This run uses the ASAP7 PDK with modified .lib files. The gates' delay, capacitance and power values were changed, so the results differ from those of the original ASAP7. The other PDK files (.lef, .gds, wire RC) are unchanged.

<file path="src/rtl/lsu_pkg.sv">
// Shared types for the load/store unit memory port.
//   size_e   : request access size encoding (req_size_i)
//   state_e  : memory-port sequencer states
//   is_misaligned(addr, size) : alignment test on the two low address bits
package lsu_pkg;

  typedef enum logic [1:0] {
    BYTE    = 2'b00,
    HALF    = 2'b01,
    WORD    = 2'b10,
    ILLEGAL = 2'b11
  } size_e;

  typedef enum logic [2:0] {
    IDLE,
    RD,
    RMW_RD,
    WR,
    RESP
  } state_e;

  // ILLEGAL is rejected separately, so it is not reported as misaligned here.
  function automatic logic is_misaligned(input logic [1:0] addr, input size_e size);
    case (size)
      HALF:    return addr[0];
      WORD:    return addr != 2'b00;
      default: return 1'b0;
    endcase
  endfunction

endpackage

</file>
<file path="src/rtl/lsu_mem_port_if.sv">
// Bundle of the request/response handshake and the word-wide memory port.
// Signal names keep their direction suffix as seen from the LSU.
//   master : the LSU (lsu_mem_port) -- accepts requests, drives the memory
//   slave  : the environment -- execute stage plus the memory model
interface lsu_mem_port_if #(
  parameter int unsigned AWIDTH = 32,
  parameter int unsigned DWIDTH = 32
);
  logic              req_valid_i;
  logic              req_ready_o;
  logic              req_we_i;
  logic [1:0]        req_size_i;
  logic              req_unsigned_i;
  logic [AWIDTH-1:0] req_addr_i;
  logic [DWIDTH-1:0] req_wdata_i;
  logic              resp_valid_o;
  logic [DWIDTH-1:0] resp_rdata_o;
  logic              resp_err_o;
  logic [AWIDTH-1:0] mem_addr_o;
  logic [DWIDTH-1:0] mem_data_o;
  logic              mem_read_en_o;
  logic              mem_write_en_o;
  logic [DWIDTH-1:0] mem_data_i;

  modport master (
    input  req_valid_i, req_we_i, req_size_i, req_unsigned_i, req_addr_i,
           req_wdata_i, mem_data_i,
    output req_ready_o, resp_valid_o, resp_rdata_o, resp_err_o,
           mem_addr_o, mem_data_o, mem_read_en_o, mem_write_en_o
  );

  modport slave (
    output req_valid_i, req_we_i, req_size_i, req_unsigned_i, req_addr_i,
           req_wdata_i, mem_data_i,
    input  req_ready_o, resp_valid_o, resp_rdata_o, resp_err_o,
           mem_addr_o, mem_data_o, mem_read_en_o, mem_write_en_o
  );
endinterface

</file>
<file path="src/rtl/lsu_lane_align.sv">
// Combinational byte-lane steering between a memory word and the LSU.
//   word_i       : word read from memory
//   addr_lo_i    : byte offset within the word
//   size_i       : access size
//   unsigned_i   : zero-extend loads when 1
//   wdata_i      : right-justified store data
//   load_data_o  : addressed lane, sign/zero extended
//   store_word_o : word_i with only the addressed byte/half replaced
module lsu_lane_align
  import lsu_pkg::*;
#(
  parameter int unsigned DWIDTH = 32
) (
  input  logic [DWIDTH-1:0] word_i,
  input  logic [1:0]        addr_lo_i,
  input  size_e             size_i,
  input  logic              unsigned_i,
  input  logic [DWIDTH-1:0] wdata_i,
  output logic [DWIDTH-1:0] load_data_o,
  output logic [DWIDTH-1:0] store_word_o
);
  logic [4:0]        sh;
  logic [DWIDTH-1:0] shifted;
  logic [DWIDTH-1:0] mask;

  always_comb begin
    sh          = {addr_lo_i, 3'b000};
    shifted     = word_i >> sh;
    load_data_o = shifted;
    mask        = '1;
    case (size_i)
      BYTE: begin
        load_data_o = {{(DWIDTH-8){~unsigned_i & shifted[7]}}, shifted[7:0]};
        mask        = DWIDTH'(8'hFF) << sh;
      end
      HALF: begin
        load_data_o = {{(DWIDTH-16){~unsigned_i & shifted[15]}}, shifted[15:0]};
        mask        = DWIDTH'(16'hFFFF) << sh;
      end
      default: ;
    endcase
    store_word_o = (word_i & ~mask) | ((wdata_i << sh) & mask);
  end
endmodule

</file>
<file path="src/rtl/lsu_mem_port.sv">
// Load/store unit initiator for the byte-addressable data memory.
// Accepts one request at a time, checks size/alignment/range, drives the
// word-wide memory port (combinational read, write on posedge) and returns a
// one-cycle response. Sub-word stores are read-modify-write.
//   clk, rst : clock; synchronous active-high reset
//   bus      : lsu_mem_port_if.master -- request, response and memory port
module lsu_mem_port
  import lsu_pkg::*;
#(
  parameter int unsigned          AWIDTH    = 32,
  parameter int unsigned          DWIDTH    = 32,
  parameter logic [AWIDTH-1:0]    BASE_ADDR = 32'h01000000,
  parameter logic [AWIDTH-1:0]    MEM_BYTES = 32'h00100000
) (
  input logic           clk,
  input logic           rst,
  lsu_mem_port_if.master bus
);
  // One bit wider than the address so a wrapping end address is still caught.
  localparam logic [AWIDTH:0] LIMIT = {1'b0, BASE_ADDR} + {1'b0, MEM_BYTES};

  state_e            state_q;
  logic              we_q;
  size_e             size_q;
  logic              uns_q;
  logic [1:0]        lo_q;
  logic [DWIDTH-1:0] wdata_q;
  logic              resp_valid_q;
  logic              resp_err_q;
  logic [DWIDTH-1:0] resp_rdata_q;
  logic [AWIDTH-1:0] mem_addr_q;
  logic [DWIDTH-1:0] mem_data_q;
  logic              rd_en_q;
  logic              wr_en_q;

  logic              ready;
  logic              accept;
  size_e             size_in;
  logic [AWIDTH:0]   nbytes;
  logic              req_err;
  logic [DWIDTH-1:0] load_data;
  logic [DWIDTH-1:0] store_word;

  assign ready   = (state_q == IDLE) & ~rst;
  assign accept  = bus.req_valid_i & ready;
  assign size_in = size_e'(bus.req_size_i);

  always_comb begin
    case (size_in)
      BYTE:    nbytes = (AWIDTH+1)'(1);
      HALF:    nbytes = (AWIDTH+1)'(2);
      default: nbytes = (AWIDTH+1)'(4);
    endcase
    req_err = (size_in == ILLEGAL)
            | is_misaligned(bus.req_addr_i[1:0], size_in)
            | (bus.req_addr_i < BASE_ADDR)
            | (({1'b0, bus.req_addr_i} + nbytes) > LIMIT);
  end

  lsu_lane_align #(.DWIDTH(DWIDTH)) u_align (
    .word_i       (bus.mem_data_i),
    .addr_lo_i    (lo_q),
    .size_i       (size_q),
    .unsigned_i   (uns_q),
    .wdata_i      (wdata_q),
    .load_data_o  (load_data),
    .store_word_o (store_word)
  );

  always_ff @(posedge clk) begin
    if (rst) begin
      state_q      <= IDLE;
      we_q         <= 1'b0;
      size_q       <= BYTE;
      uns_q        <= 1'b0;
      lo_q         <= '0;
      wdata_q      <= '0;
      resp_valid_q <= 1'b0;
      resp_err_q   <= 1'b0;
      resp_rdata_q <= '0;
      mem_addr_q   <= BASE_ADDR;
      mem_data_q   <= '0;
      rd_en_q      <= 1'b0;
      wr_en_q      <= 1'b0;
    end else begin
      case (state_q)
        IDLE: begin
          if (accept) begin
            we_q    <= bus.req_we_i;
            size_q  <= size_in;
            uns_q   <= bus.req_unsigned_i;
            lo_q    <= bus.req_addr_i[1:0];
            wdata_q <= bus.req_wdata_i;
            if (req_err) begin
              state_q      <= RESP;
              resp_valid_q <= 1'b1;
              resp_err_q   <= 1'b1;
            end else begin
              mem_addr_q <= {bus.req_addr_i[AWIDTH-1:2], 2'b00};
              if (!bus.req_we_i) begin
                state_q <= RD;
                rd_en_q <= 1'b1;
              end else if (size_in == WORD) begin
                state_q    <= WR;
                wr_en_q    <= 1'b1;
                mem_data_q <= bus.req_wdata_i;
              end else begin
                state_q <= RMW_RD;
                rd_en_q <= 1'b1;
              end
            end
          end
        end
        RD: begin
          rd_en_q      <= 1'b0;
          resp_valid_q <= 1'b1;
          resp_rdata_q <= load_data;
          state_q      <= RESP;
        end
        RMW_RD: begin
          rd_en_q    <= 1'b0;
          wr_en_q    <= 1'b1;
          mem_data_q <= store_word;
          state_q    <= WR;
        end
        WR: begin
          wr_en_q      <= 1'b0;
          resp_valid_q <= 1'b1;
          state_q      <= RESP;
        end
        RESP: begin
          resp_valid_q <= 1'b0;
          resp_err_q   <= 1'b0;
          resp_rdata_q <= '0;
          state_q      <= IDLE;
        end
        default: state_q <= IDLE;
      endcase
    end
  end

  // Registered strobes are masked by rst so a reset arriving during WR
  // suppresses the write at the coming edge, and no response leaks out.
  assign bus.req_ready_o    = ready;
  assign bus.resp_valid_o   = resp_valid_q & ~rst;
  assign bus.resp_err_o     = resp_err_q & ~rst;
  assign bus.resp_rdata_o   = rst ? '0 : resp_rdata_q;
  assign bus.mem_read_en_o  = rd_en_q & ~rst;
  assign bus.mem_write_en_o = wr_en_q & ~rst;
  assign bus.mem_addr_o     = mem_addr_q;
  assign bus.mem_data_o     = mem_data_q;

  logic unused_we;
  assign unused_we = we_q;
endmodule
</file>
<file path="src/flat_wrapper.sv">
// flat-port wrapper written by rule: the top's interface ports become plain ports
module lsu_mem_port_flat import lsu_pkg::*;
#(
  parameter int unsigned          AWIDTH    = 32,
  parameter int unsigned          DWIDTH    = 32,
  parameter logic [AWIDTH-1:0]    BASE_ADDR = 32'h01000000,
  parameter logic [AWIDTH-1:0]    MEM_BYTES = 32'h00100000
)
  (clk, rst, bus_req_valid_i, bus_req_we_i, bus_req_size_i, bus_req_unsigned_i, bus_req_addr_i, bus_req_wdata_i, bus_mem_data_i, bus_req_ready_o, bus_resp_valid_o, bus_resp_rdata_o, bus_resp_err_o, bus_mem_addr_o, bus_mem_data_o, bus_mem_read_en_o, bus_mem_write_en_o);
  lsu_mem_port_if #(.AWIDTH(AWIDTH), .DWIDTH(DWIDTH)) bus_i ();
  input logic clk;
  input logic rst;
  input wire logic [$bits(bus_i.req_valid_i)-1:0] bus_req_valid_i;
  input wire logic [$bits(bus_i.req_we_i)-1:0] bus_req_we_i;
  input wire logic [$bits(bus_i.req_size_i)-1:0] bus_req_size_i;
  input wire logic [$bits(bus_i.req_unsigned_i)-1:0] bus_req_unsigned_i;
  input wire logic [$bits(bus_i.req_addr_i)-1:0] bus_req_addr_i;
  input wire logic [$bits(bus_i.req_wdata_i)-1:0] bus_req_wdata_i;
  input wire logic [$bits(bus_i.mem_data_i)-1:0] bus_mem_data_i;
  output wire logic [$bits(bus_i.req_ready_o)-1:0] bus_req_ready_o;
  output wire logic [$bits(bus_i.resp_valid_o)-1:0] bus_resp_valid_o;
  output wire logic [$bits(bus_i.resp_rdata_o)-1:0] bus_resp_rdata_o;
  output wire logic [$bits(bus_i.resp_err_o)-1:0] bus_resp_err_o;
  output wire logic [$bits(bus_i.mem_addr_o)-1:0] bus_mem_addr_o;
  output wire logic [$bits(bus_i.mem_data_o)-1:0] bus_mem_data_o;
  output wire logic [$bits(bus_i.mem_read_en_o)-1:0] bus_mem_read_en_o;
  output wire logic [$bits(bus_i.mem_write_en_o)-1:0] bus_mem_write_en_o;
  assign bus_i.req_valid_i = bus_req_valid_i;
  assign bus_i.req_we_i = bus_req_we_i;
  assign bus_i.req_size_i = bus_req_size_i;
  assign bus_i.req_unsigned_i = bus_req_unsigned_i;
  assign bus_i.req_addr_i = bus_req_addr_i;
  assign bus_i.req_wdata_i = bus_req_wdata_i;
  assign bus_i.mem_data_i = bus_mem_data_i;
  assign bus_req_ready_o = bus_i.req_ready_o;
  assign bus_resp_valid_o = bus_i.resp_valid_o;
  assign bus_resp_rdata_o = bus_i.resp_rdata_o;
  assign bus_resp_err_o = bus_i.resp_err_o;
  assign bus_mem_addr_o = bus_i.mem_addr_o;
  assign bus_mem_data_o = bus_i.mem_data_o;
  assign bus_mem_read_en_o = bus_i.mem_read_en_o;
  assign bus_mem_write_en_o = bus_i.mem_write_en_o;
  lsu_mem_port #(.AWIDTH(AWIDTH), .DWIDTH(DWIDTH), .BASE_ADDR(BASE_ADDR), .MEM_BYTES(MEM_BYTES)) u_core (.clk(clk), .rst(rst), .bus(bus_i));
endmodule
</file>
<file path="config.mk">
export PLATFORM = asap7
export DESIGN_NAME = lsu_mem_port_flat
export DESIGN_NICKNAME = d
export VERILOG_FILES = /design/src/rtl/lsu_pkg.sv /design/src/rtl/lsu_mem_port_if.sv /design/src/rtl/lsu_lane_align.sv /design/src/rtl/lsu_mem_port.sv /design/src/flat_wrapper.sv
export SDC_FILE = /design/constraint.sdc
export NUM_CORES = 1
export LEC_CHECK = 0
export BUFFER_PORTS_ARGS = -buffer_cell BUFx2_ASAP7_75t_R
export CORE_MARGIN = 3
export CORE_UTILIZATION = 25
export CORNER = TC
export DETAILED_ROUTE_END_ITERATION = 10
export PLACE_DENSITY = 0.53
export SYNTH_ARGS = -nofsm -noshare
export SYNTH_HDL_FRONTEND = slang
export SYNTH_SLANG_ARGS = --single-unit
export TC_NLDM_LIB_FILES = /design/modified/asap7sc7p5t_AO_RVT_TT_nldm_211120.lib /design/modified/asap7sc7p5t_INVBUF_RVT_TT_nldm_220122.lib /design/modified/asap7sc7p5t_OA_RVT_TT_nldm_211120.lib /design/modified/asap7sc7p5t_SIMPLE_RVT_TT_nldm_211120.lib /design/modified/asap7sc7p5t_SEQ_RVT_TT_nldm_220123.lib
</file>
<file path="constraint.sdc">
# times in ps, capacitances in fF
create_clock -name clk -period 527 [get_ports clk]
set_input_delay 79.05 -clock clk [delete_from_list [all_inputs] [get_ports clk]]
set_output_delay 79.05 -clock clk [all_outputs]
set_load 2 [all_outputs]
</file>
<file path="asap7_excerpts/config.mk">
# Some lines of asap7/config.mk
# A value set with ?= is a default, which the design's own settings replace.
export DONT_USE_CELLS          = *x1p*_ASAP7* *xp*_ASAP7*
export DONT_USE_CELLS          += SDF* ICG*
export IO_PLACER_H             ?= M4
export IO_PLACER_V             ?= M5
export MIN_ROUTING_LAYER       ?= M2
export MIN_CLK_ROUTING_LAYER   ?= M4
export MAX_ROUTING_LAYER       ?= M7
</file>
<file path="asap7_excerpts/tech.lef">
# Some lines of asap7/lef/asap7_tech_1x_201209.lef
LAYER M2
  TYPE ROUTING ;
  DIRECTION HORIZONTAL ;
  WIDTH 0.018 ;
  PITCH 0.045 0.036 ;
END M2
LAYER M3
  TYPE ROUTING ;
  DIRECTION VERTICAL ;
  PITCH 0.036 ;
  WIDTH 0.018 ;
END M3
LAYER M4
  TYPE ROUTING ;
  DIRECTION HORIZONTAL ;
  PITCH 0.048 ;
  WIDTH 0.024 ;
END M4
LAYER M5
  TYPE ROUTING ;
  DIRECTION VERTICAL ;
  PITCH 0.048 ;
  WIDTH 0.024 ;
END M5
LAYER M6
  TYPE ROUTING ;
  DIRECTION HORIZONTAL ;
  PITCH 0.064 ;
  WIDTH 0.032 ;
END M6
LAYER M7
  TYPE ROUTING ;
  DIRECTION VERTICAL ;
  PITCH 0.064 ;
  WIDTH 0.032 ;
  TYPE ROUTING ;
  DIRECTION VERTICAL ;
END M7
# Some lines of asap7/lef/asap7sc7p5t_28_R_1x_220121a.lef
SITE asap7sc7p5t
  CLASS CORE ;
  SIZE 0.054 BY 0.270 ;
END asap7sc7p5t
</file>
<file path="asap7_excerpts/setRC.tcl">
# Some lines of asap7/setRC.tcl
# Resistance in kohm and capacitance in fF, per um of wire. Final timing uses extracted values instead.
set_layer_rc -layer M2 -resistance 4.62311E-02 -capacitance 1.84542E-01
set_layer_rc -layer M3 -resistance 3.63251E-02 -capacitance 1.53955E-01
set_layer_rc -layer M4 -resistance 2.03083E-02 -capacitance 1.89434E-01
set_layer_rc -layer M5 -resistance 1.93005E-02 -capacitance 1.71593E-01
set_layer_rc -layer M6 -resistance 1.18619E-02 -capacitance 1.76146E-01
set_layer_rc -layer M7 -resistance 1.25311E-02 -capacitance 1.47030E-01
set_wire_rc -signal -resistance 3.23151E-02 -capacitance 1.73323E-01
set_wire_rc -clock -resistance 5.13971E-02 -capacitance 1.44549E-01
</file>
<file path="asap7_excerpts/modified/cells.lib">
/* modified .lib: these are not the original PDK's values */
/* Excerpt of the modified library that the flow read. It holds, for a selection of cell families,
   the type with the most instances after synthesis of the first run. It also covers part of the
   worst setup path after layout of the first run. Delay tables are given for some arcs of that
   path, cut to the rows and columns near its slews and loads. Of an arc's conditions, only those
   that set its delay on the path are kept. Further tables are examples, with their first few index
   points only. All files have the units and conditions of the first. Everything else is left out.
   */
/* /design/modified/asap7sc7p5t_AO_RVT_TT_nldm_211120.lib (modified) */
library (asap7sc7p5t_AO_RVT_TT_nldm_211120) {
  delay_model : table_lookup;
  capacitive_load_unit (1,ff);
  leakage_power_unit : "1pW";
  time_unit : "1ps";
  voltage_unit : "1V";
  nom_voltage : 0.7;
  lu_table_template (delay_template_7x7_x1) {
    variable_1 : input_net_transition;
    variable_2 : total_output_net_capacitance;
  }
  power_lut_template (power_template_7x7_x1) {
    variable_1 : input_transition_time;
    variable_2 : total_output_net_capacitance;
  }
  cell (AO21x1_ASAP7_75t_R) {
    area : 0.08748;
    leakage_power () {
      value : 77.6531;
    }
    pin (Y) {
      direction : output;
      function : "(A1 * A2) + (B)";
      internal_power () {
        related_pin : "B";
        when : "(!A1 * !A2)";
        rise_power (power_template_7x7_x1) {
          index_1 ("5, 10");
          index_2 ("0.72, 1.44, 2.88");
          values ( \
            "0.0697397, 0.0725369, 0.074827", \
            "0.0668693, 0.0695085, 0.0718828" \
          );
        }
      }
    }
    pin (A1) {
      direction : input;
      capacitance : 0.500422;
    }
    pin (A2) {
      direction : input;
      capacitance : 0.513018;
    }
    pin (B) {
      direction : input;
      capacitance : 0.513663;
    }
  }
  cell (AO21x2_ASAP7_75t_R) {
    area : 0.10206;
    pin (Y) {
      direction : output;
      function : "(A1 * A2) + (B)";
      timing () {
        related_pin : "A2";
        timing_sense : positive_unate;
        timing_type : combinational;
        cell_rise (delay_template_7x7_x1) {
          index_1 ("10, 20, 40, 80");
          index_2 ("11.52, 23.04, 46.08");
          values ( \
            "46.6959, 71.2107, 120.044", \
            "49.9618, 74.5255, 123.367", \
            "55.7263, 80.2864, 129.287", \
            "63.5683, 88.2728, 137.184" \
          );
        }
      }
    }
    pin (A1) {
      direction : input;
      capacitance : 0.500705;
    }
    pin (A2) {
      direction : input;
      capacitance : 0.51462;
    }
    pin (B) {
      direction : input;
      capacitance : 0.515201;
    }
  }
}
/* /design/modified/asap7sc7p5t_INVBUF_RVT_TT_nldm_220122.lib (modified) */
library (asap7sc7p5t_INVBUF_RVT_TT_nldm_211120) {
  lu_table_template (delay_template_7x7_x1) {
    variable_1 : input_net_transition;
    variable_2 : total_output_net_capacitance;
  }
  cell (BUFx2_ASAP7_75t_R) {
    area : 0.0729;
    leakage_power () {
      value : 124.148;
    }
    pin (Y) {
      direction : output;
      function : "A";
    }
    pin (A) {
      direction : input;
      capacitance : 0.368653;
    }
  }
  cell (BUFx6f_ASAP7_75t_R) {
    area : 0.1458;
    pin (Y) {
      direction : output;
      function : "A";
      timing () {
        related_pin : "A";
        timing_sense : positive_unate;
        timing_type : combinational;
        cell_rise (delay_template_7x7_x1) {
          index_1 ("10, 20");
          index_2 ("5.76, 11.52, 23.04, 46.08");
          values ( \
            "22.792, 27.9449, 37.5603, 56.349", \
            "26.78, 31.9115, 41.5182, 60.2044" \
          );
        }
      }
    }
    pin (A) {
      direction : input;
      capacitance : 0.82998;
    }
  }
  cell (INVx1_ASAP7_75t_R) {
    area : 0.04374;
    leakage_power () {
      value : 24.0446;
    }
    pin (Y) {
      direction : output;
      function : "!A";
      timing () {
        related_pin : "A";
        timing_sense : negative_unate;
        timing_type : combinational;
        cell_rise (delay_template_7x7_x1) {
          index_1 ("5, 10");
          index_2 ("0.72, 1.44, 2.88");
          values ( \
            "5.59479, 7.97141, 12.6162", \
            "7.04648, 9.40888, 14.0234" \
          );
        }
      }
    }
    pin (A) {
      direction : input;
      capacitance : 0.626127;
    }
  }
}
/* /design/modified/asap7sc7p5t_OA_RVT_TT_nldm_211120.lib (modified) */
library (asap7sc7p5t_OA_RVT_TT_nldm_211120) {
  lu_table_template (delay_template_7x7_x1) {
    variable_1 : input_net_transition;
    variable_2 : total_output_net_capacitance;
  }
  power_lut_template (power_template_7x7_x1) {
    variable_1 : input_transition_time;
    variable_2 : total_output_net_capacitance;
  }
  cell (OA211x2_ASAP7_75t_R) {
    area : 0.11664;
    leakage_power () {
      value : 74.4696;
    }
    pin (Y) {
      direction : output;
      function : "(A1 * B * C) + (A2 * B * C)";
      internal_power () {
        related_pin : "C";
        when : "(!A1 * A2 * B)";
        rise_power (power_template_7x7_x1) {
          index_1 ("5, 10, 20");
          index_2 ("1.44, 2.88");
          values ( \
            "0.136838, 0.141333", \
            "0.135405, 0.140001", \
            "0.134384, 0.138628" \
          );
        }
      }
    }
    pin (A1) {
      direction : input;
      capacitance : 0.507616;
    }
    pin (A2) {
      direction : input;
      capacitance : 0.537584;
    }
    pin (B) {
      direction : input;
      capacitance : 0.409564;
    }
    pin (C) {
      direction : input;
      capacitance : 0.420632;
    }
  }
  cell (OA21x2_ASAP7_75t_R) {
    area : 0.10206;
    pin (Y) {
      direction : output;
      function : "(A1 * B) + (A2 * B)";
      timing () {
        related_pin : "B";
        timing_sense : positive_unate;
        timing_type : combinational;
        when : "(A1 * !A2)";
        cell_rise (delay_template_7x7_x1) {
          index_1 ("80, 160, 320");
          index_2 ("1.44, 2.88");
          values ( \
            "35.0388, 38.8164", \
            "43.4733, 47.4299", \
            "54.6028, 58.9692" \
          );
        }
      }
    }
    pin (A1) {
      direction : input;
      capacitance : 0.576871;
    }
    pin (A2) {
      direction : input;
      capacitance : 0.608287;
    }
    pin (B) {
      direction : input;
      capacitance : 0.59556;
    }
  }
}
/* /design/modified/asap7sc7p5t_SIMPLE_RVT_TT_nldm_211120.lib (modified) */
library (asap7sc7p5t_SIMPLE_RVT_TT_nldm_211120) {
  lu_table_template (delay_template_7x7_x1) {
    variable_1 : input_net_transition;
    variable_2 : total_output_net_capacitance;
  }
  cell (AND3x1_ASAP7_75t_R) {
    area : 0.08748;
    leakage_power () {
      value : 48.3648;
    }
    pin (Y) {
      direction : output;
      function : "(A * B * C)";
      timing () {
        related_pin : "A";
        timing_sense : positive_unate;
        timing_type : combinational;
        cell_rise (delay_template_7x7_x1) {
          index_1 ("40, 80, 160");
          index_2 ("1.44, 2.88");
          values ( \
            "28.5108, 33.8729", \
            "33.9201, 39.3261", \
            "41.6598, 47.1343" \
          );
        }
      }
    }
    pin (A) {
      direction : input;
      capacitance : 0.518984;
    }
    pin (B) {
      direction : input;
      capacitance : 0.486653;
    }
    pin (C) {
      direction : input;
      capacitance : 0.486015;
    }
  }
  cell (FAx1_ASAP7_75t_R) {
    area : 0.20412;
    leakage_power () {
      value : 127.313;
    }
    pin (CON) {
      direction : output;
      function : "(!A * !B) + (!A * !CI) + (!B * !CI)";
      timing () {
        related_pin : "A";
        timing_sense : negative_unate;
        timing_type : combinational;
        cell_rise (delay_template_7x7_x1) {
          index_1 ("5, 10");
          index_2 ("0.72, 1.44");
          values ( \
            "22.538, 29.1494", \
            "24.4153, 31.0899" \
          );
        }
      }
    }
    pin (SN) {
      direction : output;
      function : "(A * B * !CI) + (A * !B * CI) + (!A * B * CI) + (!A * !B * !CI)";
    }
    pin (A) {
      direction : input;
      capacitance : 1.62599;
    }
    pin (B) {
      direction : input;
      capacitance : 1.77707;
    }
    pin (CI) {
      direction : input;
      capacitance : 1.33007;
    }
  }
  cell (NAND2x1_ASAP7_75t_R) {
    area : 0.08748;
    leakage_power () {
      value : 59.3031;
    }
    pin (Y) {
      direction : output;
      function : "(!A) + (!B)";
      timing () {
        related_pin : "A";
        timing_sense : negative_unate;
        timing_type : combinational;
        cell_rise (delay_template_7x7_x1) {
          index_1 ("5, 10");
          index_2 ("0.72, 1.44, 2.88");
          values ( \
            "7.26397, 9.33891, 13.386", \
            "8.46475, 10.6078, 14.6413" \
          );
        }
      }
    }
    pin (A) {
      direction : input;
      capacitance : 0.693128;
    }
    pin (B) {
      direction : input;
      capacitance : 0.693232;
    }
  }
  cell (NOR2x1_ASAP7_75t_R) {
    area : 0.08748;
    leakage_power () {
      value : 43.4933;
    }
    pin (Y) {
      direction : output;
      function : "(!A * !B)";
      timing () {
        related_pin : "A";
        timing_sense : negative_unate;
        timing_type : combinational;
        cell_rise (delay_template_7x7_x1) {
          index_1 ("5, 10");
          index_2 ("0.72, 1.44");
          values ( \
            "8.64141, 11.2537", \
            "10.0414, 12.6743" \
          );
        }
      }
    }
    pin (A) {
      direction : input;
      capacitance : 0.761034;
    }
    pin (B) {
      direction : input;
      capacitance : 0.773057;
    }
  }
  cell (OR2x2_ASAP7_75t_R) {
    area : 0.08748;
    leakage_power () {
      value : 96.119;
    }
    pin (Y) {
      direction : output;
      function : "(A) + (B)";
      timing () {
        related_pin : "A";
        timing_sense : positive_unate;
        timing_type : combinational;
        cell_rise (delay_template_7x7_x1) {
          index_1 ("5, 10");
          index_2 ("1.44, 2.88, 5.76");
          values ( \
            "11.9617, 14.1428, 18.0445", \
            "13.1022, 15.2936, 19.1972" \
          );
        }
      }
    }
    pin (A) {
      direction : input;
      capacitance : 0.344568;
    }
    pin (B) {
      direction : input;
      capacitance : 0.35412;
    }
  }
  cell (TIELOx1_ASAP7_75t_R) {
    area : 0.04374;
    leakage_power () {
      value : 1.5397;
    }
    pin (L) {
      direction : output;
      function : "0";
    }
  }
  cell (XNOR2x2_ASAP7_75t_R) {
    area : 0.16038;
    leakage_power () {
      value : 144.288;
    }
    pin (Y) {
      direction : output;
      function : "(A * B) + (!A * !B)";
      timing () {
        related_pin : "A";
        timing_sense : positive_unate;
        timing_type : combinational;
        when : "B";
        cell_rise (delay_template_7x7_x1) {
          index_1 ("5, 10, 20");
          index_2 ("1.44, 2.88");
          values ( \
            "18.3222, 21.4143", \
            "19.2882, 22.3799", \
            "21.1692, 24.2507" \
          );
        }
      }
    }
    pin (A) {
      direction : input;
      capacitance : 0.700312;
    }
    pin (B) {
      direction : input;
      capacitance : 0.677051;
    }
  }
}
/* /design/modified/asap7sc7p5t_SEQ_RVT_TT_nldm_220123.lib (modified) */
library (asap7sc7p5t_SEQ_RVT_TT_nldm_220123) {
  lu_table_template (delay_template_7x7) {
    variable_1 : input_net_transition;
    variable_2 : total_output_net_capacitance;
  }
  power_lut_template (passive_power_template_7x1) {
    variable_1 : input_transition_time;
  }
  cell (DFFHQNx1_ASAP7_75t_R) {
    area : 0.2916;
    leakage_power () {
      value : 158.519;
    }
    pin (QN) {
      direction : output;
      function : "IQN";
      timing () {
        related_pin : "CLK";
        timing_sense : non_unate;
        timing_type : rising_edge;
        cell_rise (delay_template_7x7) {
          index_1 ("10, 20");
          index_2 ("5.76, 11.52, 23.04");
          values ( \
            "89.6803, 118.042, 172.819", \
            "93.5922, 121.954, 176.736" \
          );
        }
      }
    }
    pin (CLK) {
      direction : input;
      capacitance : 0.32282;
      internal_power () {
        when : "(!D * !QN)";
        fall_power (passive_power_template_7x1) {
          index_1 ("5, 10, 20");
          values ( \
            "0.487761, 0.484844, 0.47983" \
          );
        }
      }
    }
    pin (D) {
      direction : input;
      capacitance : 0.379999;
    }
    ff (IQN,IQNN) {
      clocked_on : "CLK";
      next_state : "!D";
    }
  }
}
</file>
# results with the modified .lib
-- Yosys cells after proc, flatten, opt, wreduce, memory -nomap -nowiden
Index checks and enable logic that the tools add are counted.
- register bits after elaboration: 138
- bits of input ports: 103
- output and inout bits: 101
- word-level logic and storage cells: 100
- add/sub/neg operators: 1
- order comparisons: 2
- eq/ne operators: 14
- shift operators: 4
- multiplexer cells: 30
- bitwise operators: 18
- reduce and logical (&&, ||, !) cells: 19
- operators with widths (kind ; count):
    $pmux W32 S2 ; 4
    $mux W32 ; 5
    $and A32 B32 Y32 ; 2
    $add A32 B3 Y33 ; 1
    $gt A33 B25 Y1 const B ; 1
    $lt A32 B25 Y1 const B ; 1
    $not A32 Y32 ; 1
    $or A32 B32 Y32 ; 1
    $shl A16 B5 Y32 const A ; 1
    $shl A32 B5 Y32 ; 1
    $shl A8 B5 Y32 const A ; 1
    $shr A32 B5 Y32 ; 1
    $mux W1 ; 11
    $reduce_and A5 Y1 ; 2
    $reduce_bool A2 Y1 ; 5
    $mux W3 ; 3
    $pmux W3 S3 ; 1
    $reduce_and A3 Y1 ; 3
    $and A1 B1 Y1 ; 8
    $eq A3 B2 Y1 const B ; 2
    $ne A2 B2 Y1 const B ; 3
    $pmux W1 S2 ; 3
    $pmux W1 S3 ; 2
    $pmux W3 S2 ; 1
    14 further kinds ; 24

-- Logic depth before layout (Yosys ltp)
Gate-level depths: netlist of the first run.
- word-level depth: 8
- mapped depth: 12
- depth with buffers taken out: 10

-- Hierarchy
A second synthesis of the first run with hierarchy kept.
- cells, all modules: 1080
- area, all modules: 130.447 um^2
- modules (own cells, without submodules) (module ; instances ; cells each ; area each (um^2) ; sequential area each (um^2)):
    lsu_mem_port ; 1 ; 758 ; 100.369 ; 40.241
    lsu_lane_align ; 1 ; 322 ; 30.079 ; 0.000

-- Least setup slack after synthesis of the first run
Ideal clock, no wire load.
- kind: input port to flip-flop
- start point: input bus_req_size_i[1]
- end point: register u_core.mem_data_q[22] (netlist: u_core.bus.mem_data_o[22])
- library setup time: 23.6 ps
- data arrival time: 390.0 ps
- data required time: 503.4 ps
- path slack: 113.4 ps
- cell stages on the path: 12
- buffers on the path: 2
- cell sequence: BUFx2 > INVx1 > NAND2x1 > FAx1 > XOR2x2 > NOR2x1 > OA211x2 > AND5x1 > AOI21x1 > OA21x2 > BUFx6f > OA211x2
- cells in the longest elaborated chain, start to end: 7
- elaborated cells between the ends (all ways): 14
- those cells by class: add/sub (1); order compare (1); eq/ne (5); mux (2); bitwise (3); reduce/logical (2)
- ends and longest elaborated chain (item ; RTL line ; source):
    start, declared ; flat_wrapper.sv:15 ; input wire logic [$bits(bus_i.req_size_i)-1:0] bus_req_size_i;
    $eq A2 B1 Y1, or another cell as far along ; lsu_pkg.sv:24, lsu_mem_port.sv:49 ;
    $pmux W3 S2 or $pmux W1 S2 (tied branches) ; lsu_mem_port.sv:49, lsu_pkg.sv:24 ;
    $add A32 B3 Y33 or $or A1 B1 Y1 (tied branches) ; lsu_mem_port.sv:57, lsu_mem_port.sv:55 ;
    $gt A33 B25 Y1 or $or A1 B1 Y1 (tied branches) ; lsu_mem_port.sv:57, lsu_mem_port.sv:56 ;
    $or A1 B1 Y1 ; lsu_mem_port.sv:57 ; | (({1'b0, bus.req_addr_i} + nbytes) > LIMIT);
    $ne A2 B2 Y1 (no source line) ; - ;
    $reduce_and A5 Y1 (no source line) (*) ; - ;
    end signal, assigned ; lsu_mem_port.sv:106 ; mem_data_q <= bus.req_wdata_i;
    end signal, assigned ; lsu_mem_port.sv:123 ; mem_data_q <= store_word;
    end, declared ; lsu_mem_port.sv:32 ; logic [DWIDTH-1:0] mem_data_q;
Every way passes the cells marked *; elsewhere a longest branch is shown, timed or not.
A chain may end at the register's enable or synchronous reset.

-- Worst setup path in the final report of the first run
- start point: register u_core.state_q[2]
- end point: register u_core.mem_data_q[0] (netlist: u_core.bus.mem_data_o[0])
- cells in the longest elaborated chain, start to end: 5
- elaborated cells between the ends (all ways): 11
- those cells by class: eq/ne (5); mux (1); bitwise (2); reduce/logical (3)
- ends and longest elaborated chain (item ; RTL line ; source):
    start, declared ; lsu_mem_port.sv:22 ; state_e state_q;
    start signal, assigned ; lsu_mem_port.sv:72 ; state_q <= IDLE;
    start signal, assigned ; lsu_mem_port.sv:95 ; state_q <= RESP;
    start signal, assigned ; lsu_mem_port.sv:101 ; state_q <= RD;
    $logic_not A3 Y1 ; lsu_mem_port.sv:44, lsu_mem_port.sv:86 ;
    $and A1 B1 Y1 ; lsu_mem_port.sv:44 ; assign ready = (state_q == IDLE) & ~rst;
    $and A1 B1 Y1 ; lsu_mem_port.sv:45 ; assign accept = bus.req_valid_i & ready;
    $ne A2 B1 Y1 (no source line) ; - ;
    $reduce_and A5 Y1 (no source line) ; - ;
Parallel ways exist; a longest one is shown, timed or not.

-- The excerpt's cells in the synthesized netlist of the first run
- instances and area (cell ; count ; area (um^2)):
    AO21x1 ; 144 ; 12.597
    DFFHQNx1 ; 138 ; 40.241
    INVx1 ; 114 ; 4.986
    OA211x2 ; 106 ; 12.364
    BUFx2 ; 87 ; 6.342
    NOR2x1 ; 85 ; 7.436
    NAND2x1 ; 48 ; 4.199
    AND3x1 ; 42 ; 3.674
    OA21x2 ; 41 ; 4.184
    OR2x2 ; 22 ; 1.925
    AO21x2 ; 11 ; 1.123
    BUFx6f ; 9 ; 1.312
    XNOR2x2 ; 6 ; 0.962
    FAx1 ; 1 ; 0.204
    TIELOx1 ; 1 ; 0.044
    other types (27) ; 209 ; 27.119
    all cells ; 1064 ; 128.712

-- Worst setup path after layout of the first run, arc by arc
Extracted parasitics: loads include the wires, and delays are computed at the effective capacitance, not at the whole load.
- kind: flip-flop to flip-flop
- launch clock arrival: 83.0 ps
- arc by arc (cell ; timing arc ; transitions ; input wire delay (ps) ; input transition (ps) ; fanout ; load capacitance (fF) ; cell delay (ps) ; output arrival (ps)):
    DFFHQNx1 ; CLK -> QN ; rise -> rise ; 0.0 ; 12.5 ; 11 ; 7.53 ; 98.9 ; 181.9
    AND3x1 ; A -> Y ; rise -> rise ; 0.9 ; 94.1 ; 4 ; 2.32 ; 38.5 ; 221.3
    AND3x1 ; C -> Y ; rise -> rise ; 0.1 ; 23.0 ; 22 ; 16.47 ; 72.3 ; 293.7
    OA21x2 ; B -> Y ; rise -> rise ; 1.3 ; 129.5 ; 2 ; 1.64 ; 40.8 ; 335.7
    AND3x1 ; C -> Y ; rise -> rise ; 0.2 ; 15.3 ; 1 ; 0.95 ; 21.6 ; 357.6
    BUFx6f ; A -> Y ; rise -> rise ; 0.1 ; 12.1 ; 17 ; 16.23 ; 28.6 ; 386.3
    AO21x2 ; A2 -> Y ; rise -> rise ; 3.1 ; 39.2 ; 16 ; 11.64 ; 54.2 ; 443.6
    AO21x2 ; A1 -> Y ; rise -> rise ; 3.6 ; 64.2 ; 1 ; 0.59 ; 30.7 ; 477.9
- data arrival time: 478.0 ps
- data required time: 597.0 ps
- path slack: 119.0 ps

# results with the modified .lib
==> results.toml, run 1 <==
[run_status]
status = "finished clean"

[worst_hold_path]
hold_start = "bus_req_unsigned_i"
hold_depth = 2
min_to = "u_core.uns_q$_SDFFE_PP0P_"
hp-class = "in -> reg"

[clock_tree]
cts_tree = "built"
cts_num_sinks = 138
cts_max_level = 4
post-cts-setup-buffers = 0
cts_buffer_depth = 2
path_clk_slew_ps = 14
clk_latency_ps = 86
cts.repair.resized = 0
numCtsBuffers = 17
clockRootBuffer = "BUFx8"
ctsHoldBuffers = 0

[layout]
fillCellCount = 2385
diodes = 0
drive_gt1_frac = 0.409
area_delta_synth_final_pct = 16.4
fin_util = 0.295
fin_nets = 1301

[power_and_ir_drop]
ir_worst_vdd_mv = 2.43
p_leak_nw = 94.4
power_density_nw_per_um2 = 5840

[detailed_routing]
m4_wirelength_um = 538
via_per_inst = 7.65
wire_per_inst_um = 3.23
drtIter0Drc = 288
first_pass_iters = 4
dr_wl_m3_um = 1920
wirelength_um = 4440
num_vias = 10500
wl_m2_um = 1650
drc_errors = 0
ant_nets = 0

[grt]
grt_pass1_wl_um = 6200
grt_use_total = 0.0628
grt_max_degree = 76
overflow = 0
grt_pass1_vias = 9345

[placement]
finalWeightedCongestion = 0.566
dp_hpwl_um = 3470
portBuffers = 201

[worst_setup_path]
r2r_cells = 7
rr_endpoint = "u_core.bus.mem_data_o[0]$_SDFFE_PP0P_"
cp_data_arrival_time_ps = 478
worstPathMaxFanout = 22
timing.rr.start = "u_core.state_q[2]$_SDFFE_PP0P_"
end_kind = "flip-flop"
crit_type = "reg -> reg"
r2r_slack_ps = 119
cp-start-kind = "flip-flop"
worstPathRequired_ps = 597

[timing]
hold_viol = 0
rsz0062_at_grt = "false"
finalSetupTns_ps = 0
relSlewSlack = 0.505
clock_skew_ps = 6.22
worstMarginPinSlew_ps = 159
post-route-period-util = 0.774
finalSetupViolCount = 0
min_period_ps = 408
fmax_mhz = 2450
slew_viol_final = 0

[yosys]
synth_area_um2 = 129
ys_top_cells_by_area = "DFFHQNx1 31%, AO21x1 9.8%, OA211x2 9.6%"
yosysMostFrequentCell = "AO21x1"
yosys_most_used_dff = "DFFHQNx1"
avgSynthCellArea_um2 = 0.121
netlist.area_leader.share = 0.313
async_reset_ff_frac = 0
yosysWarnings = 1
yosysUniqueCellTypes = 42
yosysTopAreaCell = "DFFHQNx1"
ys_seq_elements = 138
synth_commonest_cells = "144 x AO21x1, 138 x DFFHQNx1, 114 x INVx1"
synthCells = 1064
yosysSeqAreaShare = 0.313

[die]
dieWidth_um = 28.7
die_y_um = 28.7
start_util = 0.254
ioPinCount = 204
num_rows = 83
dieArea_um2 = 823
core_um2 = 507

[job]
drv_cap = 0
## registers in the layout, indices dropped and copies added (netlist names)
name / cells
u_core.rd_en_q: 1
u_core.uns_q: 1
u_core.resp_valid_q: 1
u_core.bus.mem_addr_o: 30
u_core.resp_err_q: 1
u_core.lo_q: 2
u_core.wdata_q: 32
u_core.resp_rdata_q: 32
u_core.wr_en_q: 1
u_core.size_q: 2
u_core.bus.mem_data_o: 32
u_core.state_q: 3
## how the worst max path moves through the flow
stage / startpoint / to / slack [ps] / cells after the start
after detailed placement: bus_req_size_i[0] / u_core.bus.mem_data_o[2]$_SDFFE_PP0P_ / 65 / 10
after global routing: u_core.state_q[2]$_SDFFE_PP0P_ / u_core.bus.mem_data_o[0]$_SDFFE_PP0P_ / 101 / 7
after floorplan: bus_req_size_i[1] / u_core.bus.mem_data_o[22]$_SDFFE_PP0P_ / 113 / 12
after global placement: bus_req_size_i[0] / u_core.bus.mem_data_o[4]$_SDFFE_PP0P_ / 70 / 10
after CTS: u_core.state_q[2]$_SDFFE_PP0P_ / u_core.bus.mem_data_o[0]$_SDFFE_PP0P_ / 116 / 7
final: u_core.state_q[2]$_SDFFE_PP0P_ / u_core.bus.mem_data_o[0]$_SDFFE_PP0P_ / 119 / 7
## critical path: stages, from the launching register on
cell and delay, ps:
DFFHQNx1 99, AND3x1 39, AND3x1 72, OA21x2 41, AND3x1 22, BUFx6f 29
AO21x2 54, AO21x2 31
## per-layer routing
layer  GRT usage  up-vias  share of wire
M1             -     4007              -
M7             0        -              0
M5        0.0325        2          0.077
M4        0.0352      134           0.12
M3         0.112      643           0.43
M2         0.131     5726           0.37
M6             0        0              0
## cell usage in the layout, fill, tap and decap left out, types with 3 or more instances in the layout
cell type  count
AND2x2        35
AND3x1        42
AND4x1        15
AND5x1        11
AO211x2       16
AO21x1       144
AO21x2        11
AO221x1       16
AO22x1        34
AO32x1         8
AOI211x1       3
AOI21x1        6
BUFx10         3
BUFx16f       21
BUFx2        200
BUFx6f        15
DFFHQNx1     136
INVx1        115
INVx2          3
NAND2x1       48
NAND3x1        4
NOR2x1        85
OA211x2      106
OA21x2        41
OAI21x1       25
OR2x2         22
OR3x1          9
OR4x1          3
XNOR2x1        3
XNOR2x2        6
## per-stage QoR
step | instance area (um^2) | cells | hold WS [ps] | power (mW) | setup slack, ps
final | 150 | 1374 | 17.7 | 0.875 | 119
after detailed placement | 142 | 1344 | 59.7 | 0.428 | 64.9
after global routing | 150 | 1374 | 14.9 | 0.898 | 101
after floorplan | 129 | 1065 | 57.2 | 0.395 | 113
after CTS | 150 | 1374 | 15.8 | 0.878 | 116
after global placement | 142 | 1344 | 60.9 | 0.427 | 70.4
## logic make-up after synthesis
| family | synth area share |
|---|---|
| compound gates | 0.365 |
| xor+xnor | 0.0140 |
| fa+ha+maj | 0.00159 |
| buf+inv | 0.105 |
| flops | 0.313 |
| other cells | 0.000340 |
| simple gates | 0.201 |
## where the power goes
part           switching [mW]  internal (mW)  leakage [nW]
logic                  0.0762         0.0612          62.3
clock network           0.116          0.339          11.0
registers             0.00850          0.275          21.1
total                   0.200          0.675          94.4
## cell type report
cell class,instances,area (um^2),share of cell area
clock buffer,25,7.52,0.0502
clock inverter,5,0.292,0.00195
inverter,114,5.00,0.0334
multi-input combinational,708,74.9,0.500
sequential,138,40.3,0.269
tap,166,4.84,0.0323
tie,2,0.0875,0.000584
timing repair buffer,216,16.9,0.113
No activity file was read; power rests on OpenSTA's default activity.
==> run 2, diff against run 1 <==
clock period = 388 ps   (was 527 ps; I/O delays follow)
# results with the modified .lib
==> results.toml, run 2 (synthesized netlist as in run 1, its figures left out) <==
[power_and_ir_drop]
p_leak_nw = 105
p_total_mw = 1.14
power_density_nw_per_um2 = 7250
ir_worst_vdd_mv = 2.50

[die]
start_util = 0.254
ioPinCount = 204
dieArea_um2 = 823
die_y_um = 28.7
core_um2 = 507
num_rows = 83
dieWidth_um = 28.7

[worst_setup_path]
cp_slowest_stage_delay_ps = 91
worstPathRequired_ps = 465
critPathBufInv = 1
slowest_stage = "DFFHQNx2"
worst-path-stages = 6
cp_top_family = "compound AO/OA/AOI/OAI gates"
r2r_cells = 6
worstPathMaxFanout = 61
cpMostUsedCell = "OA211x2"
end_kind = "flip-flop"
crit_type = "reg -> reg"
cp-start-kind = "flip-flop"
cp_data_arrival_time_ps = 423
cp_cell_sequence = "BUFx6f > OA21x2 > AO221x1 > OA211x2 > AO21x1 > OA211x2"

[detailed_routing]
drc_errors = 0
wire_per_inst_um = 3.04
wirelength_um = 4410
wl_m2_um = 1630
first_pass_iters = 6
num_vias = 10900
via_per_inst = 7.52
m4_wirelength_um = 520
drtIter0Drc = 304
dr_wl_m3_um = 1980
ant_nets = 0

[timing]
hold_viol = 0
fmax_mhz = 2880
finalSetupViolCount = 0
clock_skew_ps = 5.34
worstMarginPinSlew_ps = 159
min_period_ps = 347
post-route-period-util = 0.894
relSlewSlack = 0.503
rsz0062_at_grt = "false"
hold_slack_ps = 3.84
slew_viol_final = 0

[grt]
grt_use_total = 0.0624
m4_usage = 0.0333
overflow = 0
grt_pass1_wl_um = 6230
grtUsagem3 = 0.118
grt_use_m2 = 0.127
grt_busiest_layer = "M2"
grt_pass1_vias = 9817
grt_max_degree = 76

[clock_tree]
cts_tree = "built"
cts_buffer_depth = 2
post-cts-setup-buffers = 0
clockRootBuffer = "BUFx8"
numCtsBuffers = 17
path_clk_slew_ps = 14
cts.repair.resized = 0
cts_num_sinks = 138
ctsHoldBuffers = 31
clk_latency_ps = 86
cts_max_level = 4

[layout]
layout_common_cells = "233 x BUFx2, 144 x AO21x1, 136 x DFFHQNx1"
final_common_cell = "BUFx2"
drive_gt1_frac = 0.443
area_delta_synth_final_pct = 22.4
fin_nets = 1376
diodes = 0

[job]
drv_cap = 0

[worst_hold_path]
hp-class = "in -> reg"
hold_depth = 2

[run_status]
status = "finished clean"

[placement]
portBuffers = 201
finalWeightedCongestion = 0.572
dp_hpwl_um = 3530
-- run 2: worst paths after layout --
kind | start | end | slack, ps
worst max-delay path | u_core.lo_q[1]$_SDFFE_PP0P_ | u_core.bus.mem_data_o[19]$_SDFFE_PP0P_ | 41
worst min-delay path | bus_req_wdata_i[12] | u_core.wdata_q[12]$_SDFFE_PP0P_ | 4
worst max register to register | u_core.lo_q[1]$_SDFFE_PP0P_ | u_core.bus.mem_data_o[19]$_SDFFE_PP0P_ | 41
worst min register to register | u_core.bus.mem_addr_o[29]$_SDFFE_PP0P_ | u_core.bus.mem_addr_o[29]$_SDFFE_PP0P_ | 59
-- run 2: final cells by class --
class | count | area (um^2)
flip-flops and latches | 138 | 40.3
repair buffers | 291 | 25.5
tie cells | 2 | 0.0875
multi-input cells | 708 | 74.9
fillers | 2462 | 350
clock buffers | 21 | 6.34
inverters | 114 | 5.02
well taps | 166 | 4.84
clock inverters | 10 | 0.583
-- run 2: through the flow --
stage                      util  std cells  instance area (um^2)  setup TNS, ps  setup WS (ps)
after floorplan               -       1065                   129              0          0.488
after global placement    0.292       1387                   148           -570          -14.5
after detailed placement  0.292       1387                   148           -691          -16.9
after CTS                 0.311       1449                   157              0           45.2
after global routing      0.311       1450                   158              0           34.1
final                     0.311       1450                   158              0           41.3
-- run 2: report_power, final --
| part | leakage (nW) | switching, mW | internal, mW |
|---|---|---|---|
| Sequential | 21.1 | 0.0103 | 0.373 |
| Combinational | 74.5 | 0.108 | 0.102 |
| Clock | 9.37 | 0.156 | 0.392 |
-- run 2: per-layer routing --
metal | vias to the layer above | share of wire
M7 | - | 0.00091
M6 | 4 | 0
M4 | 146 | 0.12
M2 | 5939 | 0.37
M3 | 643 | 0.45
M5 | 12 | 0.063
M1 | 4158 | -
-- run 2: worst register-to-register path, stage delays in order, from the launching register on --
cell and delay [ps]:
DFFHQNx2 91, BUFx6f 57, OA21x2 65, AO221x1 33, OA211x2 36, AO21x1 25, OA211x2 31
==> run 3, diff against run 2 <==
SYNTH_HIERARCHICAL = 1   (was not set)
SYNTH_MINIMUM_KEEP_SIZE = 0   (was not set)
# results with the modified .lib
==> results.toml, run 3 <==
[yosys]
synth-xor-area-share = 0.0172
yosys.area_share.adder = 0
yosys_most_used_dff = "DFFHQNx1"
synth_comb_area_leader = "compound AO/OA/AOI/OAI gates"
yosysTopAreaCell = "DFFHQNx1"
synthCells = 1080
synth-compound-area-share = 0.307
ys_seq_elements = 138
synth_commonest_cells = "138 x DFFHQNx1, 138 x INVx1, 119 x AO21x1"
yosysWarnings = 34
netlist.area_leader.share = 0.308
synth-simple-area-share = 0.244
yosysUniqueCellTypes = 39
synth_area_um2 = 130
ys_top_cells_by_area = "DFFHQNx1 31%, AO21x1 8.0%, AND3x1 6.7%"
async_reset_ff_frac = 0
yosysSeqAreaShare = 0.308
avgSynthCellArea_um2 = 0.121

[worst_setup_path]
worstPathRequired_ps = 447
end_kind = "flip-flop"
cp_top_family = "compound AO/OA/AOI/OAI gates"
cp_cell_sequence = "BUFx2 > OA21x2 > OA21x2 > AO21x1 > AO222x2 > OR4x1 > OR3x1 > AO211x2 > AO22x2 > BUFx6f > AOI221x1"
worstPathMaxFanout = 13
cp-start-kind = "primary input"
cp_data_arrival_time_ps = 402
slowest_stage = "AO222x2"
critPathBufInv = 2
cpMostUsedCell = "OA21x2"
cp_slowest_stage_delay_ps = 45
crit_type = "in -> reg"

[layout]
fin_cells = 1469
drive_gt1_frac = 0.371
seq_area_um2 = 40.2
diodes = 0
final_common_cell = "BUFx2"
area_delta_synth_final_pct = 22.2
fin_nets = 1393
layout_common_cells = "234 x BUFx2, 139 x INVx1, 138 x DFFHQNx1"
fillCellCount = 2470
stdcell_area_um2 = 159
multi_input_area_um2 = 74.1

[detailed_routing]
wire_per_inst_um = 2.98
wl_m2_um = 1720
drc_errors = 0
m4_wirelength_um = 445
drtIter0Drc = 304
wirelength_um = 4370
dr_wl_m3_um = 1930
ant_nets = 0
num_vias = 10700
first_pass_iters = 4
via_per_inst = 7.31

[grt]
grt_pass1_wl_um = 6170
grt_pass1_vias = 9819
grt_use_total = 0.0614
overflow = 0
grt_max_degree = 73

[power_and_ir_drop]
p_int_uw = 876
power_switching_uw = 292
power_density_nw_per_um2 = 7320
p_total_mw = 1.17
power_frac_clock = 0.483
ir_worst_vdd_mv = 3.21
p_comb_frac = 0.195
sequentialPowerShare = 0.322
p_leak_nw = 107
netSwitchingFraction = 0.250

[die]
core_um2 = 511
ioPinCount = 204
dieWidth_um = 28.8
start_util = 0.255
die_y_um = 28.8
num_rows = 83
dieArea_um2 = 832

[job]
drv_cap = 0

[clock_tree]
numCtsBuffers = 17
clk_latency_ps = 88
path_clk_slew_ps = 14
cts.repair.resized = 0
cts_num_sinks = 138
ctsHoldBuffers = 33
clockRootBuffer = "BUFx8"
cts_buffer_depth = 2
cts_tree = "built"
post-cts-setup-buffers = 0
cts_max_level = 4

[timing]
post-route-period-util = 0.883
hold_viol = 0
clock_skew_ps = 8.43
fmax_mhz = 2920
slew_viol_final = 0
rsz0062_at_grt = "false"
worstMarginPinSlew_ps = 160
relSlewSlack = 0.501
min_period_ps = 343
finalSetupViolCount = 0

[worst_hold_path]
hp-class = "in -> reg"

[placement]
portBuffers = 201
finalWeightedCongestion = 0.575
dp_hpwl_um = 3470
dpl-instance-area_um2 = 150
placed_cells = 1404

[run_status]
status = "finished clean"
## run 3: cell count changes in the layout (fill, tap and decap cells not counted), sizes merged, moves of 32 or more
cell    before  now
AO21       155  119
OA211      106   31
AOI221       0   32
OR3          9   46
AND3        42  100
NOR2        85   45
## run 3: metrics by stage
step           hold WS (ps)  worst slack (ps)  utilization  TNS [ps]
2_1_floorplan          51.3             -7.14            -      -195
3_3_place_gp           53.1             -30.4        0.293     -1338
3_5_place_dp           52.9             -32.5        0.293     -1465
4_1_cts                5.37              52.8        0.312         0
5_1_grt                3.72              38.0        0.312         0
6_report               10.8              45.3        0.312         0
## run 3: logic make-up after synthesis
family,after synthesis
xor gates and xnor gates,14
and+or+nand+nor,349
AOI/OAI and AO/OA,328
DFF,138
buffers and inverters,250
other,1
## run 3: layout make-up
cell class              count  area share
multi-input cells         691       0.465
flip-flops and latches    138       0.252
repair buffers            301       0.168
clock buffers              21      0.0398
inverters                 139      0.0383
well taps                 166      0.0304
clock inverters            11     0.00540
tie cells                   2    0.000549
## run 3: metal layers
layer | part of all wire | track usage | up-vias
M1 | - | - | 4172
M2 | 0.39 | 0.131 | 5847
M3 | 0.44 | 0.113 | 555
M4 | 0.10 | 0.0306 | 146
M5 | 0.062 | 0.0268 | 10
M6 | 0 | 0 | 4
M7 | 0 | 0 | -
## run 3: worst reg2reg max path, delay by kind of cell (launching register included)
family                 cells  stage delay (ps)
AO/OA/AOI/OAI              3              122
buffers and inverters      3              121
flip-flops                 1               58
AND/OR/NAND/NOR            1               21
## run 3: power groups by stage
stage | clock network (mW) | logic (mW) | registers, mW
final | 0.564 | 0.228 | 0.376
after global routing | 0.585 | 0.240 | 0.376
after CTS | 0.571 | 0.228 | 0.376
after detailed placement | 0 | 0.220 | 0.386
after global placement | 0 | 0.220 | 0.386
after floorplan | 0 | 0.179 | 0.386
## run 3: final timing paths
path / end / depth (start not counted) / startpoint / slack (ps)
setup / recovery: u_core/bus.mem_data_o[9]$_SDFFE_PP0P_ / 11 / bus_req_size_i[0] / 45
setup reg to reg: u_core/resp_rdata_q[21]$_SDFFE_PP0P_ / 7 / u_core/lo_q[1]$_SDFFE_PP0P_ / 55
hold / removal: u_core/bus.mem_addr_o[18]$_SDFFE_PP0P_ / 2 / bus_req_addr_i[18] / 11
hold reg to reg: u_core/bus.mem_addr_o[24]$_SDFFE_PP1P_ / 1 / u_core/bus.mem_addr_o[24]$_SDFFE_PP1P_ / 53
